## src/rtl/prog_loader.sv

```systemverilog
// Program loader: receives a framed byte stream (length, payload, checksum) and
// writes it into the 32x8 instruction memory, zero-filling the tail and holding the CPU in reset until a good load.
module prog_loader (
  input  logic       clk_i,
  input  logic       rst_i,
  input  logic       start_i,
  input  logic [7:0] byte_i,
  input  logic       byte_valid_i,
  output logic       byte_ready_o,
  output logic       mem_wen_o,
  output logic [4:0] mem_addr_o,
  output logic [7:0] mem_data_o,
  output logic       cpu_rst_o,
  output logic       busy_o,
  output logic       done_o,
  output logic [1:0] err_o
);

  localparam int unsigned DEPTH = 32;
  localparam int unsigned AW    = 5;
  localparam int unsigned DW    = 8;
  localparam int unsigned CW    = 6;

  localparam logic [1:0] ERR_NONE = 2'b00;
  localparam logic [1:0] ERR_LEN  = 2'b01;
  localparam logic [1:0] ERR_CSUM = 2'b10;

  typedef enum logic [2:0] {
    S_IDLE, S_LEN, S_DATA, S_CSUM, S_FILL, S_DONE, S_ERR
  } state_t;

  state_t          state, state_n;
  logic [CW-1:0]   cnt, cnt_n;
  logic [CW-1:0]   len, len_n;
  logic [DW-1:0]   sum, sum_n;
  logic            wen_n;
  logic [AW-1:0]   addr_n;
  logic [DW-1:0]   data_n;
  logic            cpu_rst_n;
  logic            done_n;
  logic [1:0]      err_n;
  logic            accept;

  assign byte_ready_o = (state == S_LEN) || (state == S_DATA) || (state == S_CSUM);
  assign busy_o       = byte_ready_o || (state == S_FILL);
  assign accept       = byte_valid_i && byte_ready_o;

  // State, counters and registered outputs
  always_ff @(posedge clk_i or posedge rst_i) begin
    if (rst_i) begin
      state      <= S_IDLE;
      cnt        <= '0;
      len        <= '0;
      sum        <= '0;
      mem_wen_o  <= 1'b0;
      mem_addr_o <= '0;
      mem_data_o <= '0;
      cpu_rst_o  <= 1'b1;
      done_o     <= 1'b0;
      err_o      <= ERR_NONE;
    end else begin
      state      <= state_n;
      cnt        <= cnt_n;
      len        <= len_n;
      sum        <= sum_n;
      mem_wen_o  <= wen_n;
      mem_addr_o <= addr_n;
      mem_data_o <= data_n;
      cpu_rst_o  <= cpu_rst_n;
      done_o     <= done_n;
      err_o      <= err_n;
    end
  end

  // Next-state and next-output decode
  always_comb begin
    state_n   = state;
    cnt_n     = cnt;
    len_n     = len;
    sum_n     = sum;
    wen_n     = 1'b0;
    addr_n    = mem_addr_o;
    data_n    = mem_data_o;
    cpu_rst_n = cpu_rst_o;
    done_n    = done_o;
    err_n     = err_o;

    case (state)
      S_IDLE: begin
        if (start_i) begin
          state_n = S_LEN;
          cnt_n   = '0;
          sum_n   = '0;
          err_n   = ERR_NONE;
        end
      end
      S_LEN: begin
        if (accept) begin
          if (byte_i == 8'd0 || byte_i > 8'(DEPTH)) begin
            state_n = S_ERR;
            err_n   = ERR_LEN;
          end else begin
            state_n = S_DATA;
            len_n   = CW'(byte_i);
            cnt_n   = '0;
          end
        end
      end
      S_DATA: begin
        if (accept) begin
          wen_n  = 1'b1;
          addr_n = AW'(cnt);
          data_n = byte_i;
          sum_n  = sum + byte_i;
          cnt_n  = cnt + CW'(1);
          if (cnt + CW'(1) == len) state_n = S_CSUM;
        end
      end
      S_CSUM: begin
        if (accept) begin
          if (byte_i != sum) begin
            state_n = S_ERR;
            err_n   = ERR_CSUM;
          end else if (len == CW'(DEPTH)) begin
            state_n   = S_DONE;
            done_n    = 1'b1;
            cpu_rst_n = 1'b0;
          end else begin
            // First fill word (address N) goes out on the checksum edge
            state_n = S_FILL;
            wen_n   = 1'b1;
            addr_n  = AW'(len);
            data_n  = '0;
            cnt_n   = len + CW'(1);
          end
        end
      end
      S_FILL: begin
        if (cnt == CW'(DEPTH)) begin
          state_n   = S_DONE;
          done_n    = 1'b1;
          cpu_rst_n = 1'b0;
        end else begin
          wen_n  = 1'b1;
          addr_n = AW'(cnt);
          data_n = '0;
          cnt_n  = cnt + CW'(1);
        end
      end
      S_DONE, S_ERR: begin
        if (start_i) begin
          state_n   = S_LEN;
          cnt_n     = '0;
          sum_n     = '0;
          err_n     = ERR_NONE;
          done_n    = 1'b0;
          cpu_rst_n = 1'b1;
        end
      end
      default: state_n = S_IDLE;
    endcase
  end

endmodule

```

## config.mk

```make
export PLATFORM = asap7
export DESIGN_NAME = prog_loader
export DESIGN_NICKNAME = d
export VERILOG_FILES = /design/src/rtl/prog_loader.sv
export SDC_FILE = /design/constraint.sdc
export NUM_CORES = 1
export LEC_CHECK = 0
export BUFFER_PORTS_ARGS = -buffer_cell BUFx2_ASAP7_75t_R
export CAP_MARGIN = 20
export CORE_MARGIN = 1
export CORE_UTILIZATION = 60
export CORNER = BC
export CTS_CLUSTER_DIAMETER = 10
export DETAILED_ROUTE_END_ITERATION = 8
export PLACE_DENSITY = 0.87
export SLEW_MARGIN = 5
export SYNTH_ARGS = -nofsm -noshare
export SYNTH_HDL_FRONTEND = slang
export SYNTH_SLANG_ARGS = --single-unit
export TNS_END_PERCENT = 5
```

## constraint.sdc

```tcl
# times in ps, capacitances in fF
create_clock -name clk_i -period 740 [get_ports clk_i]
set_input_delay 185 -clock clk_i [delete_from_list [all_inputs] [get_ports clk_i]]
set_output_delay 185 -clock clk_i [all_outputs]
set_load 1 [all_outputs]
```

## asap7_excerpts/config.mk

```make
# Some lines of asap7/config.mk
# The design's config.mk overrides what is set with ?=.
export DONT_USE_CELLS          = *x1p*_ASAP7* *xp*_ASAP7*
export DONT_USE_CELLS          += SDF* ICG*
export MIN_ROUTING_LAYER       ?= M2
export MIN_CLK_ROUTING_LAYER   ?= M4
export MAX_ROUTING_LAYER       ?= M7
```

## asap7_excerpts/tech.lef

```lef
# Some lines of asap7/lef/asap7_tech_1x_201209.lef
LAYER M1
  TYPE ROUTING ;
  DIRECTION VERTICAL ;
  PITCH 0.036 ;
  WIDTH 0.018 ;
END M1
LAYER M2
  TYPE ROUTING ;
  DIRECTION HORIZONTAL ;
  WIDTH 0.018 ;
  PITCH 0.045 0.036 ;
END M2
LAYER M3
  TYPE ROUTING ;
  DIRECTION VERTICAL ;
  PITCH 0.036 ;
  WIDTH 0.018 ;
END M3
LAYER M4
  TYPE ROUTING ;
  DIRECTION HORIZONTAL ;
  PITCH 0.048 ;
  WIDTH 0.024 ;
END M4
LAYER M5
  TYPE ROUTING ;
  DIRECTION VERTICAL ;
  PITCH 0.048 ;
  WIDTH 0.024 ;
END M5
LAYER M6
  TYPE ROUTING ;
  DIRECTION HORIZONTAL ;
  PITCH 0.064 ;
  WIDTH 0.032 ;
END M6
LAYER M7
  TYPE ROUTING ;
  DIRECTION VERTICAL ;
  PITCH 0.064 ;
  WIDTH 0.032 ;
  TYPE ROUTING ;
  DIRECTION VERTICAL ;
END M7
# Some lines of asap7/lef/asap7sc7p5t_28_R_1x_220121a.lef
SITE asap7sc7p5t
  CLASS CORE ;
  SIZE 0.054 BY 0.270 ;
END asap7sc7p5t
```

## asap7_excerpts/setRC.tcl

```tcl
# Some lines of asap7/setRC.tcl
# kohm/um and fF/um, for estimates until the routed wires are extracted.
set_layer_rc -layer M2 -resistance 4.62311E-02 -capacitance 1.84542E-01
set_layer_rc -layer M3 -resistance 3.63251E-02 -capacitance 1.53955E-01
set_layer_rc -layer M4 -resistance 2.03083E-02 -capacitance 1.89434E-01
set_layer_rc -layer M5 -resistance 1.93005E-02 -capacitance 1.71593E-01
set_layer_rc -layer M6 -resistance 1.18619E-02 -capacitance 1.76146E-01
set_layer_rc -layer M7 -resistance 1.25311E-02 -capacitance 1.47030E-01
set_wire_rc -signal -resistance 3.23151E-02 -capacitance 1.73323E-01
set_wire_rc -clock -resistance 5.13971E-02 -capacitance 1.44549E-01
```

## asap7_excerpts/cells.lib

```liberty
/* Parts of the Liberty data used for synthesis and timing (excerpt, values as in the source). It
   holds, for a selection of cell families, the type with the most instances after synthesis. Some
   cells of the worst setup path after layout are included. Delay tables are given for some arcs of
   that path. Further tables are examples, with their first few index points only. Units and nominal
   conditions, the same in each file, are given once. Other cells, attributes and tables are
   omitted. */
/* asap7/lib/NLDM/asap7sc7p5t_AO_RVT_FF_nldm_211120.lib.gz */
library (asap7sc7p5t_AO_RVT_FF_nldm_211120) {
  delay_model : table_lookup;
  capacitive_load_unit (1,ff);
  leakage_power_unit : "1pW";
  time_unit : "1ps";
  voltage_unit : "1V";
  nom_temperature : 0;
  nom_voltage : 0.77;
  operating_conditions (PVT_0P77V_0C) {
    process : 1;
    temperature : 0;
    voltage : 0.77;
  }
  cell (AO21x1_ASAP7_75t_R) {
    area : 0.08748;
    leakage_power () {
      value : 82.0151;
    }
    pin (Y) {
      direction : output;
      function : "(A1 * A2) + (B)";
      max_capacitance : 46.08;
    }
    pin (A1) {
      direction : input;
      capacitance : 0.620008;
      rise_capacitance : 0.620008;
      fall_capacitance : 0.611597;
    }
    pin (A2) {
      direction : input;
      capacitance : 0.634173;
      rise_capacitance : 0.634173;
      fall_capacitance : 0.634001;
    }
    pin (B) {
      direction : input;
      capacitance : 0.634463;
      rise_capacitance : 0.626818;
      fall_capacitance : 0.634463;
    }
  }
}
/* asap7/lib/NLDM/asap7sc7p5t_INVBUF_RVT_FF_nldm_220122.lib.gz */
library (asap7sc7p5t_INVBUF_RVT_FF_nldm_211120) {
  lu_table_template (delay_template_7x7_x1) {
    variable_1 : input_net_transition;
    variable_2 : total_output_net_capacitance;
  }
  cell (BUFx2_ASAP7_75t_R) {
    area : 0.0729;
    pin (Y) {
      direction : output;
      function : "A";
      max_capacitance : 92.16;
      timing () {
        related_pin : "A";
        timing_sense : positive_unate;
        timing_type : combinational;
        cell_rise (delay_template_7x7_x1) {
          index_1 ("5, 10, 20, 40, 80, 160, 320");
          index_2 ("1.44, 2.88, 5.76, 11.52, 23.04, 46.08, 92.16");
          values ( \
            "12.833, 15.1458, 19.2469, 27.0069, 42.2618, 72.6543, 133.354", \
            "14.375, 16.6819, 20.7855, 28.5441, 43.7948, 74.1835, 134.892", \
            "17.1077, 19.4002, 23.4934, 31.2509, 46.5124, 76.8973, 137.61", \
            "20.8177, 23.184, 27.2907, 35.1222, 50.3904, 80.7705, 141.482", \
            "25.6039, 28.1015, 32.3042, 40.0777, 55.4388, 85.8452, 146.558", \
            "31.6728, 34.398, 38.8072, 46.5747, 61.8341, 92.0182, 152.527", \
            "38.4882, 41.6179, 46.4592, 54.3858, 69.8277, 100.137, 160.306" \
          );
        }
      }
    }
    pin (A) {
      direction : input;
      capacitance : 0.577042;
      rise_capacitance : 0.577042;
      fall_capacitance : 0.576706;
    }
  }
  cell (INVx1_ASAP7_75t_R) {
    area : 0.04374;
    leakage_power () {
      value : 32.6162;
    }
    pin (Y) {
      direction : output;
      function : "!A";
      max_capacitance : 46.08;
    }
    pin (A) {
      direction : input;
      capacitance : 0.683716;
      rise_capacitance : 0.683678;
      fall_capacitance : 0.683716;
    }
  }
}
/* asap7/lib/NLDM/asap7sc7p5t_SIMPLE_RVT_FF_nldm_211120.lib.gz */
library (asap7sc7p5t_SIMPLE_RVT_FF_nldm_250407) {
  lu_table_template (delay_template_7x7) {
    variable_1 : input_net_transition;
    variable_2 : total_output_net_capacitance;
  }
  cell (AND3x1_ASAP7_75t_R) {
    area : 0.08748;
    cell_leakage_power : 64.4823;
    leakage_power () {
      value : 64.4823;
    }
    pin (Y) {
      direction : output;
      function : "(A * B * C)";
      max_capacitance : 46.08;
    }
    pin (A) {
      direction : input;
      capacitance : 0.653322;
      rise_capacitance : 0.652422;
      fall_capacitance : 0.653322;
    }
    pin (B) {
      direction : input;
      capacitance : 0.612447;
      rise_capacitance : 0.612447;
      fall_capacitance : 0.601276;
    }
    pin (C) {
      direction : input;
      capacitance : 0.645417;
      rise_capacitance : 0.645417;
      fall_capacitance : 0.633478;
    }
  }
  cell (NAND2x1_ASAP7_75t_R) {
    area : 0.08748;
    cell_leakage_power : 73.0228;
    leakage_power () {
      value : 73.0228;
    }
    pin (Y) {
      direction : output;
      function : "(!A) + (!B)";
      max_capacitance : 46.08;
      timing () {
        related_pin : "A";
        timing_sense : negative_unate;
        timing_type : combinational;
        cell_rise (delay_template_7x7) {
          index_1 ("5, 10, 20, 40, 80, 160, 320");
          index_2 ("0.72, 1.44, 2.88, 5.76, 11.52, 23.04, 46.08");
          values ( \
            "7.75494, 9.7572, 13.6493, 21.2951, 36.4812, 66.7706, 127.311", \
            "9.39398, 11.4082, 15.3268, 23.0008, 38.2052, 68.507, 129.047", \
            "12.2943, 14.6909, 18.764, 26.4519, 41.6977, 72.0438, 132.584", \
            "16.4925, 19.5726, 24.8797, 33.49, 48.736, 79.0879, 139.679", \
            "22.6271, 26.6672, 33.6571, 44.9163, 62.784, 93.2773, 153.858", \
            "31.9254, 37.2873, 46.4897, 61.2265, 84.8613, 121.191, 182.38", \
            "47.13, 54.009, 65.6682, 85.2453, 116.418, 164.373, 238.201" \
          );
        }
      }
    }
    pin (A) {
      direction : input;
      capacitance : 1.07898;
      rise_capacitance : 1.07898;
      fall_capacitance : 1.04531;
    }
    pin (B) {
      direction : input;
      capacitance : 1.08055;
      rise_capacitance : 1.07894;
      fall_capacitance : 1.08055;
    }
  }
}
/* asap7/lib/NLDM/asap7sc7p5t_SEQ_RVT_FF_nldm_220123.lib */
library (asap7sc7p5t_SEQ_RVT_FF_nldm_220123) {
  power_lut_template (passive_power_template_7x1) {
    variable_1 : input_transition_time;
  }
  cell (DFFASRHQNx1_ASAP7_75t_R) {
    area : 0.37908;
    leakage_power () {
      value : 190.671;
    }
    pin (QN) {
      direction : output;
      function : "IQN";
      max_capacitance : 46.08;
    }
    pin (CLK) {
      direction : input;
      capacitance : 0.503152;
      rise_capacitance : 0.503152;
      fall_capacitance : 0.502958;
      internal_power () {
        when : "(!D * !RESETN * !SETN * !QN)";
        rise_power (passive_power_template_7x1) {
          index_1 ("5, 10, 20");
          values ( \
            "0.3345, 0.32966, 0.324972" \
          );
        }
      }
    }
    pin (D) {
      direction : input;
      capacitance : 0.623429;
      rise_capacitance : 0.623429;
      fall_capacitance : 0.620511;
    }
    pin (RESETN) {
      direction : input;
      capacitance : 0.802909;
      rise_capacitance : 0.802909;
      fall_capacitance : 0.800303;
    }
    pin (SETN) {
      direction : input;
      capacitance : 1.16446;
      rise_capacitance : 1.16211;
      fall_capacitance : 1.16446;
    }
    ff (IQN,IQNN) {
      clear : "!SETN";
      clocked_on : "CLK";
      next_state : "!D";
      preset : "!RESETN";
    }
  }
}
```

After elaboration in Yosys (flattened, before gate mapping)
Index checks and enable logic that the tools add are counted.

operators by class
  add/sub/neg operators = 3
  magnitude comparators = 1
  equality and inequality tests = 24
  mux-type cells = 58
  bitwise operators = 1
  reduce and logical (&&, ||, !) cells = 21

operators with widths
  kind                   number
  $mux W8                7
  $mux W6                8
  $pmux W6 S5            1
  $mux W5                5
  $pmux W8 S3            1
  $reduce_and A6 Y1      4
  $mux W3                7
  $mux W1                16
  $ne A2 B2 Y1 const B   8
  $pmux W8 S2            1
  $pmux W3 S5            1
  $pmux W5 S3            1
  $add A6 B1 Y6 const B  2
  $eq A6 B6 Y1 const B   2
  $mux W2                6
  $ne A2 B1 Y1 const B   6
  $eq A3 B3 Y1 const B   3
  $pmux W1 S3            3
  $reduce_and A9 Y1      1
  $reduce_bool A3 Y1     3
  $add A8 B8 Y8          1
  $gt A8 B6 Y1 const B   1
  $logic_not A8 Y1       1
  $ne A8 B8 Y1           1
  13 further kinds       18

word-level totals
  flip-flop bits (word level) = 41
  input bits = 12
  output and inout port bits = 20
  logic and storage cells = 118

Logic depth before layout (Yosys ltp)
  word-level depth = 6
  depth in mapped cells = 11

Least setup slack after synthesis
Ideal clock, no wire load.

  path type = input port to flip-flop
  from = input port byte_i[4]
  to = register len[3]
  setup time = 14.6 ps
  data arrival time = 365.4 ps
  required time = 725.4 ps
  path slack = 360.0 ps
  cell stages on the path = 8
  path buffers = 2
  cell sequence = BUFx6f -> OR5x1 -> XNOR2x1 -> OR3x2 -> OR5x1 -> BUFx6f -> NAND2x1 -> OA21x2

on the way
  word-level cells in the longest chain between the ends = 4

ends and longest elaborated chain
  what                                                     RTL line  source
  start: declaration                                       7         input logic [7:0] byte_i,
  $gt A8 B6 Y1 / $logic_not A8 Y1 (equally long branches)  99        if (byte_i == 8'd0 || byte_i > 8'(DEPTH)) begin
  $logic_or A1 B1 Y1 (*)                                   99
  $not A1 Y1 (no source line) (*)                          --
  $reduce_and A3 Y1 (no source line) (*)                   --
  end signal: assignment                                   64        len <= len_n;
  end: declaration                                         34        logic [CW-1:0] len, len_n;

Mark *: on every way between the ends. The rest lies on a longest branch, timed or not.
A chain may end at the register's enable or synchronous reset.

Worst setup path after layout
  from = register state[0]
  to = output port busy_o

on the way
  word-level cells in the longest chain between the ends = 4

ends and longest elaborated chain
  what                                                 RTL line  source
  start: declaration                                   32        state_t state, state_n;
  start signal: assignment                             62        state <= state_n;
  $eq A3 B1 Y1 / $eq A3 B2 Y1 (equally long branches)  44        assign byte_ready_o = (state == S_LEN) || (state == S_DATA) || (state == S_CSUM);
  $logic_or A1 B1 Y1 (2 in a row)                      44
  $logic_or A1 B1 Y1 (*)                               45        assign busy_o = byte_ready_o || (state == S_FILL);
  end: declaration                                     14        output logic busy_o,

Marked as above.

Cells and area after synthesis, for the excerpt's cell types
cells by type
  library cell      number  total area (sq um)
  INVx1             44      1.925
  DFFASRHQNx1       41      15.542
  AO21x1            29      2.537
  AND3x1            17      1.487
  NAND2x1           17      1.487
  BUFx2             13      0.948
  other types (32)  170     20.835
  total             331     44.761

Slew, load and delay along the final worst setup path
With extracted wires. A load is pins plus wire; the timer also models wire resistance, so a delay can differ from the table's value at that load.

start of the path
  path type = flip-flop to output port
  clock arrival at the launching flip-flop = 40.0 ps

arc by arc
  library cell  pins     edges       wire delay to the input (ps)  slew at the input (ps)  fanout  load (fF)  arc delay (ps)
  DFFASRHQNx1   CLK->QN  rise->fall  0.0                           30.2                    24      21.41      99.6
  NAND2x1       A->Y     fall->rise  1.7                           123.0                   3       2.17       36.5
  AND2x2        B->Y     rise->rise  0.1                           39.5                    2       1.40       22.0
  AO21x1        B->Y     rise->rise  0.1                           9.7                     1       0.67       11.6
  BUFx2         A->Y     rise->rise  0.1                           9.8                     1       1.14       13.8

at the end point
  data arrival time = 225.5 ps
  required time = 555.0 ps
  path slack = 329.5 ps

==> out/results.tsv <==
metric	value	unit
status	completed	
path_buf_inv	1	
wl_m2	290	um
seq_area	15.54	um2
fin_util	68.47	%
dpl-instance-area	48.58	um2
clock_latency	42	ps
startpoint_type	register	
cellPowerDensity	13920	nW/um2
whs_path_depth	1	
io_pins	32	
gr-total-overflow	0	
synth_xor_xnor_area_share	10.07	%
path_class	register to output port	
n_antenna_cell	0	
multiInputGateArea	25.17	um2
drcViolationCount	0	
skew	4.438	ps
syn_area_per_cell	0.1352	um2
cts_tree	built	
worstHoldPathType	register to register	
relSlewSlack	55.34	%
synth_seq_area_share	34.72	%
grtUsageTotal	9.467	%
yosysWarnings	1	
synth_compound_area_share	20.59	%
crit_path_end_kind	output port	
clock_tree.buffer_depth	2	
synth-seq-cells	41	
clock_tree.root_cell	BUFx2	
routed-wl-m3	440	um
yosysTopAreaCell	DFFASRHQNx1	
netlist_area	44.76	um2
instances_no_fill	451	
area_delta_synth_final	9.934	%
drive_gt1_share	29.56	%
critPathArrivalTime	225	ps
synthCells	331	
synth_cell_types	38	
tightest_slew	142.9	ps
critPathMaxStageDelay	100	ps
tns	0	ps
fmax	2436	MHz
hold_viol	0	
cts_resized	0	
critical_path.max_fanout	24	
port_buffers	31	
p_leak	25.99	nW
synth_area_leaders	DFFASRHQNx1 35%, XOR2x2 5.7%, AO21x1 5.7%, INVx1 4.3%, XNOR2x2 3.9%	
gp_congestion	0.5420	
die_w	10.64	um
first_global_vias	3072	
cts_buffers	5	
synthAdderAreaFrac	2.671	%
finalSetupViolations	0	
cp.depth	4	
fin_crit	410.5	ps
path_cells	NAND2x1, AND2x2, AO21x1, BUFx2	
max-vdd-ir-drop	0.003519	V
die_area	113.1	um2
finalCritPeriodShare	55.47	%
grt_max_degree	42	
clkTransAtPathRegs	30	ps
wl_m4	91	um
synth_comb_area_leader	simple AND/OR/NAND/NOR gates	
ant_nets	0	
drt_wl_total	842	um
cp_data_required_time	555	ps
die_h	10.64	um
ctsHoldBuffers	0	
num_rows	31	
via_count	3324	
synthArstFlopShare	100.0	%
layout_common_cells	44 x INVx1, 41 x DFFASRHQNx1, 41 x TIEHIx1	
postCtsSetupBuffers	0	
via_per_inst	7.370	
worst_path_max_delay_cell	DFFASRHQNx1	
rsz0062_at_grt	no	
layout.nets	402	
slew_violations	0	
finish.instance_area	49.21	um2
wl_per_cell	1.867	um
core_area	71.86	um2
synth_top_area_share	34.72	%
placedCellCount	443	
post-dp-hpwl	627.1	um
cpLargestDelayFamily	flip-flops	
dp_slack	329.2	ps
grt_pass1_wl	1410	um
ff2ff_path_depth	5	
synthFlopType	DFFASRHQNx1	
h-tree-depth	2	
final_common_cell	INVx1	
fin_ws	329.5	ps
synth-simple-area-share	22.90	%
initial_core_util	62.28	%
drv_cap	0	
fill_cells	423	
drt_iter0_markers	163	
firstDrtPassIters	4	
cts_sinks	41	
[cells in the mapped netlist (all sizes together), types with 2 or more instances]
library cell	count
OR4	6
AND4	13
AND3	17
OA21	16
INV	44
OAI21	5
AO221	4
AO32	6
XOR2	16
NAND2	17
OR5	5
AOI21	14
OR2	5
BUF	22
OAI22	2
DFFASRHQN	41
NAND3	7
MAJ	6
XNOR2	12
AO21	29
FA	2
AO22	3
NOR2	6
AND2	13
OA22	2
OR3	12
[per-stage QoR]
step	total power [W]	hold slack [ps]
after detailed placement	0.0006406	39.64
after global placement	0.0006333	39.19
final	0.0006850	40.05
after floorplan	0.0005990	38.08
after global routing	0.0007086	41.22
after CTS	0.0006830	40.01
[per-layer routing]
metal  vias to the layer above  track usage (%)  share of wire (%)
M2                        1839            21.06                 34
M3                         251            20.73                 52
M7                           -                0                  0
M6                           0                0                  0
M5                           0            1.800                2.4
M1                        1208                -                  -
M4                          26            2.164                 11
[flip-flops by register name, indices dropped and copies added, names as in the netlist]
name	flops
cnt	6
mem_addr_o	5
done_o	1
mem_wen_o	1
sum	8
len	6
cpu_rst_o	1
mem_data_o	8
state	3
err_o	2
[path summary, 6_finish.rpt]
check | end | from | slack [ps]
max | busy_o | state[0]$_DFFE_PP0P_ | 330
min | done_o$_DFFE_PP0P_ | done_o$_DFFE_PP0P_ | 40
max in group asynchronous | cpu_rst_o$_DFFE_PP1P_ | rst_i | 521
min reg2reg | done_o$_DFFE_PP0P_ | done_o$_DFFE_PP0P_ | 40
max reg2reg | mem_data_o[0]$_DFFE_PP0P_ | state[2]$_DFFE_PP0P_ | 410
min in group asynchronous | mem_addr_o[4]$_DFFE_PP0P_ | rst_i | 165
[where the power goes]
group / switching (W) / leakage, nW / internal, W
sequential: 0.0000655 / 4.74 / 0.000143
combinational: 0.000200 / 20.8 / 0.000234
clock: 0.0000313 / 0.413 / 0.0000122
[cells by family (layout without fill, tap and decap cells)]
family | after synthesis | in the layout
AND/OR/NAND/NOR | 103 | 103
AO/OA/AOI/OAI | 84 | 84
buffers and inverters | 66 | 84
flip-flops | 41 | 41
XOR/XNOR | 28 | 28
adder cells (fa/ha/maj) | 8 | 8
other | 1 | 41
[area by class of cell]
class / count / share of cell area (%)
tap: 62 / 3.674
clock inverter: 3 / 0.5333
tie: 41 / 3.644
multi-input combinational: 223 / 51.14
inverter: 44 / 3.911
timing repair buffer: 32 / 4.770
clock buffer: 5 / 0.7407
sequential: 41 / 31.59
No activity file was read; power rests on OpenSTA's default activity.
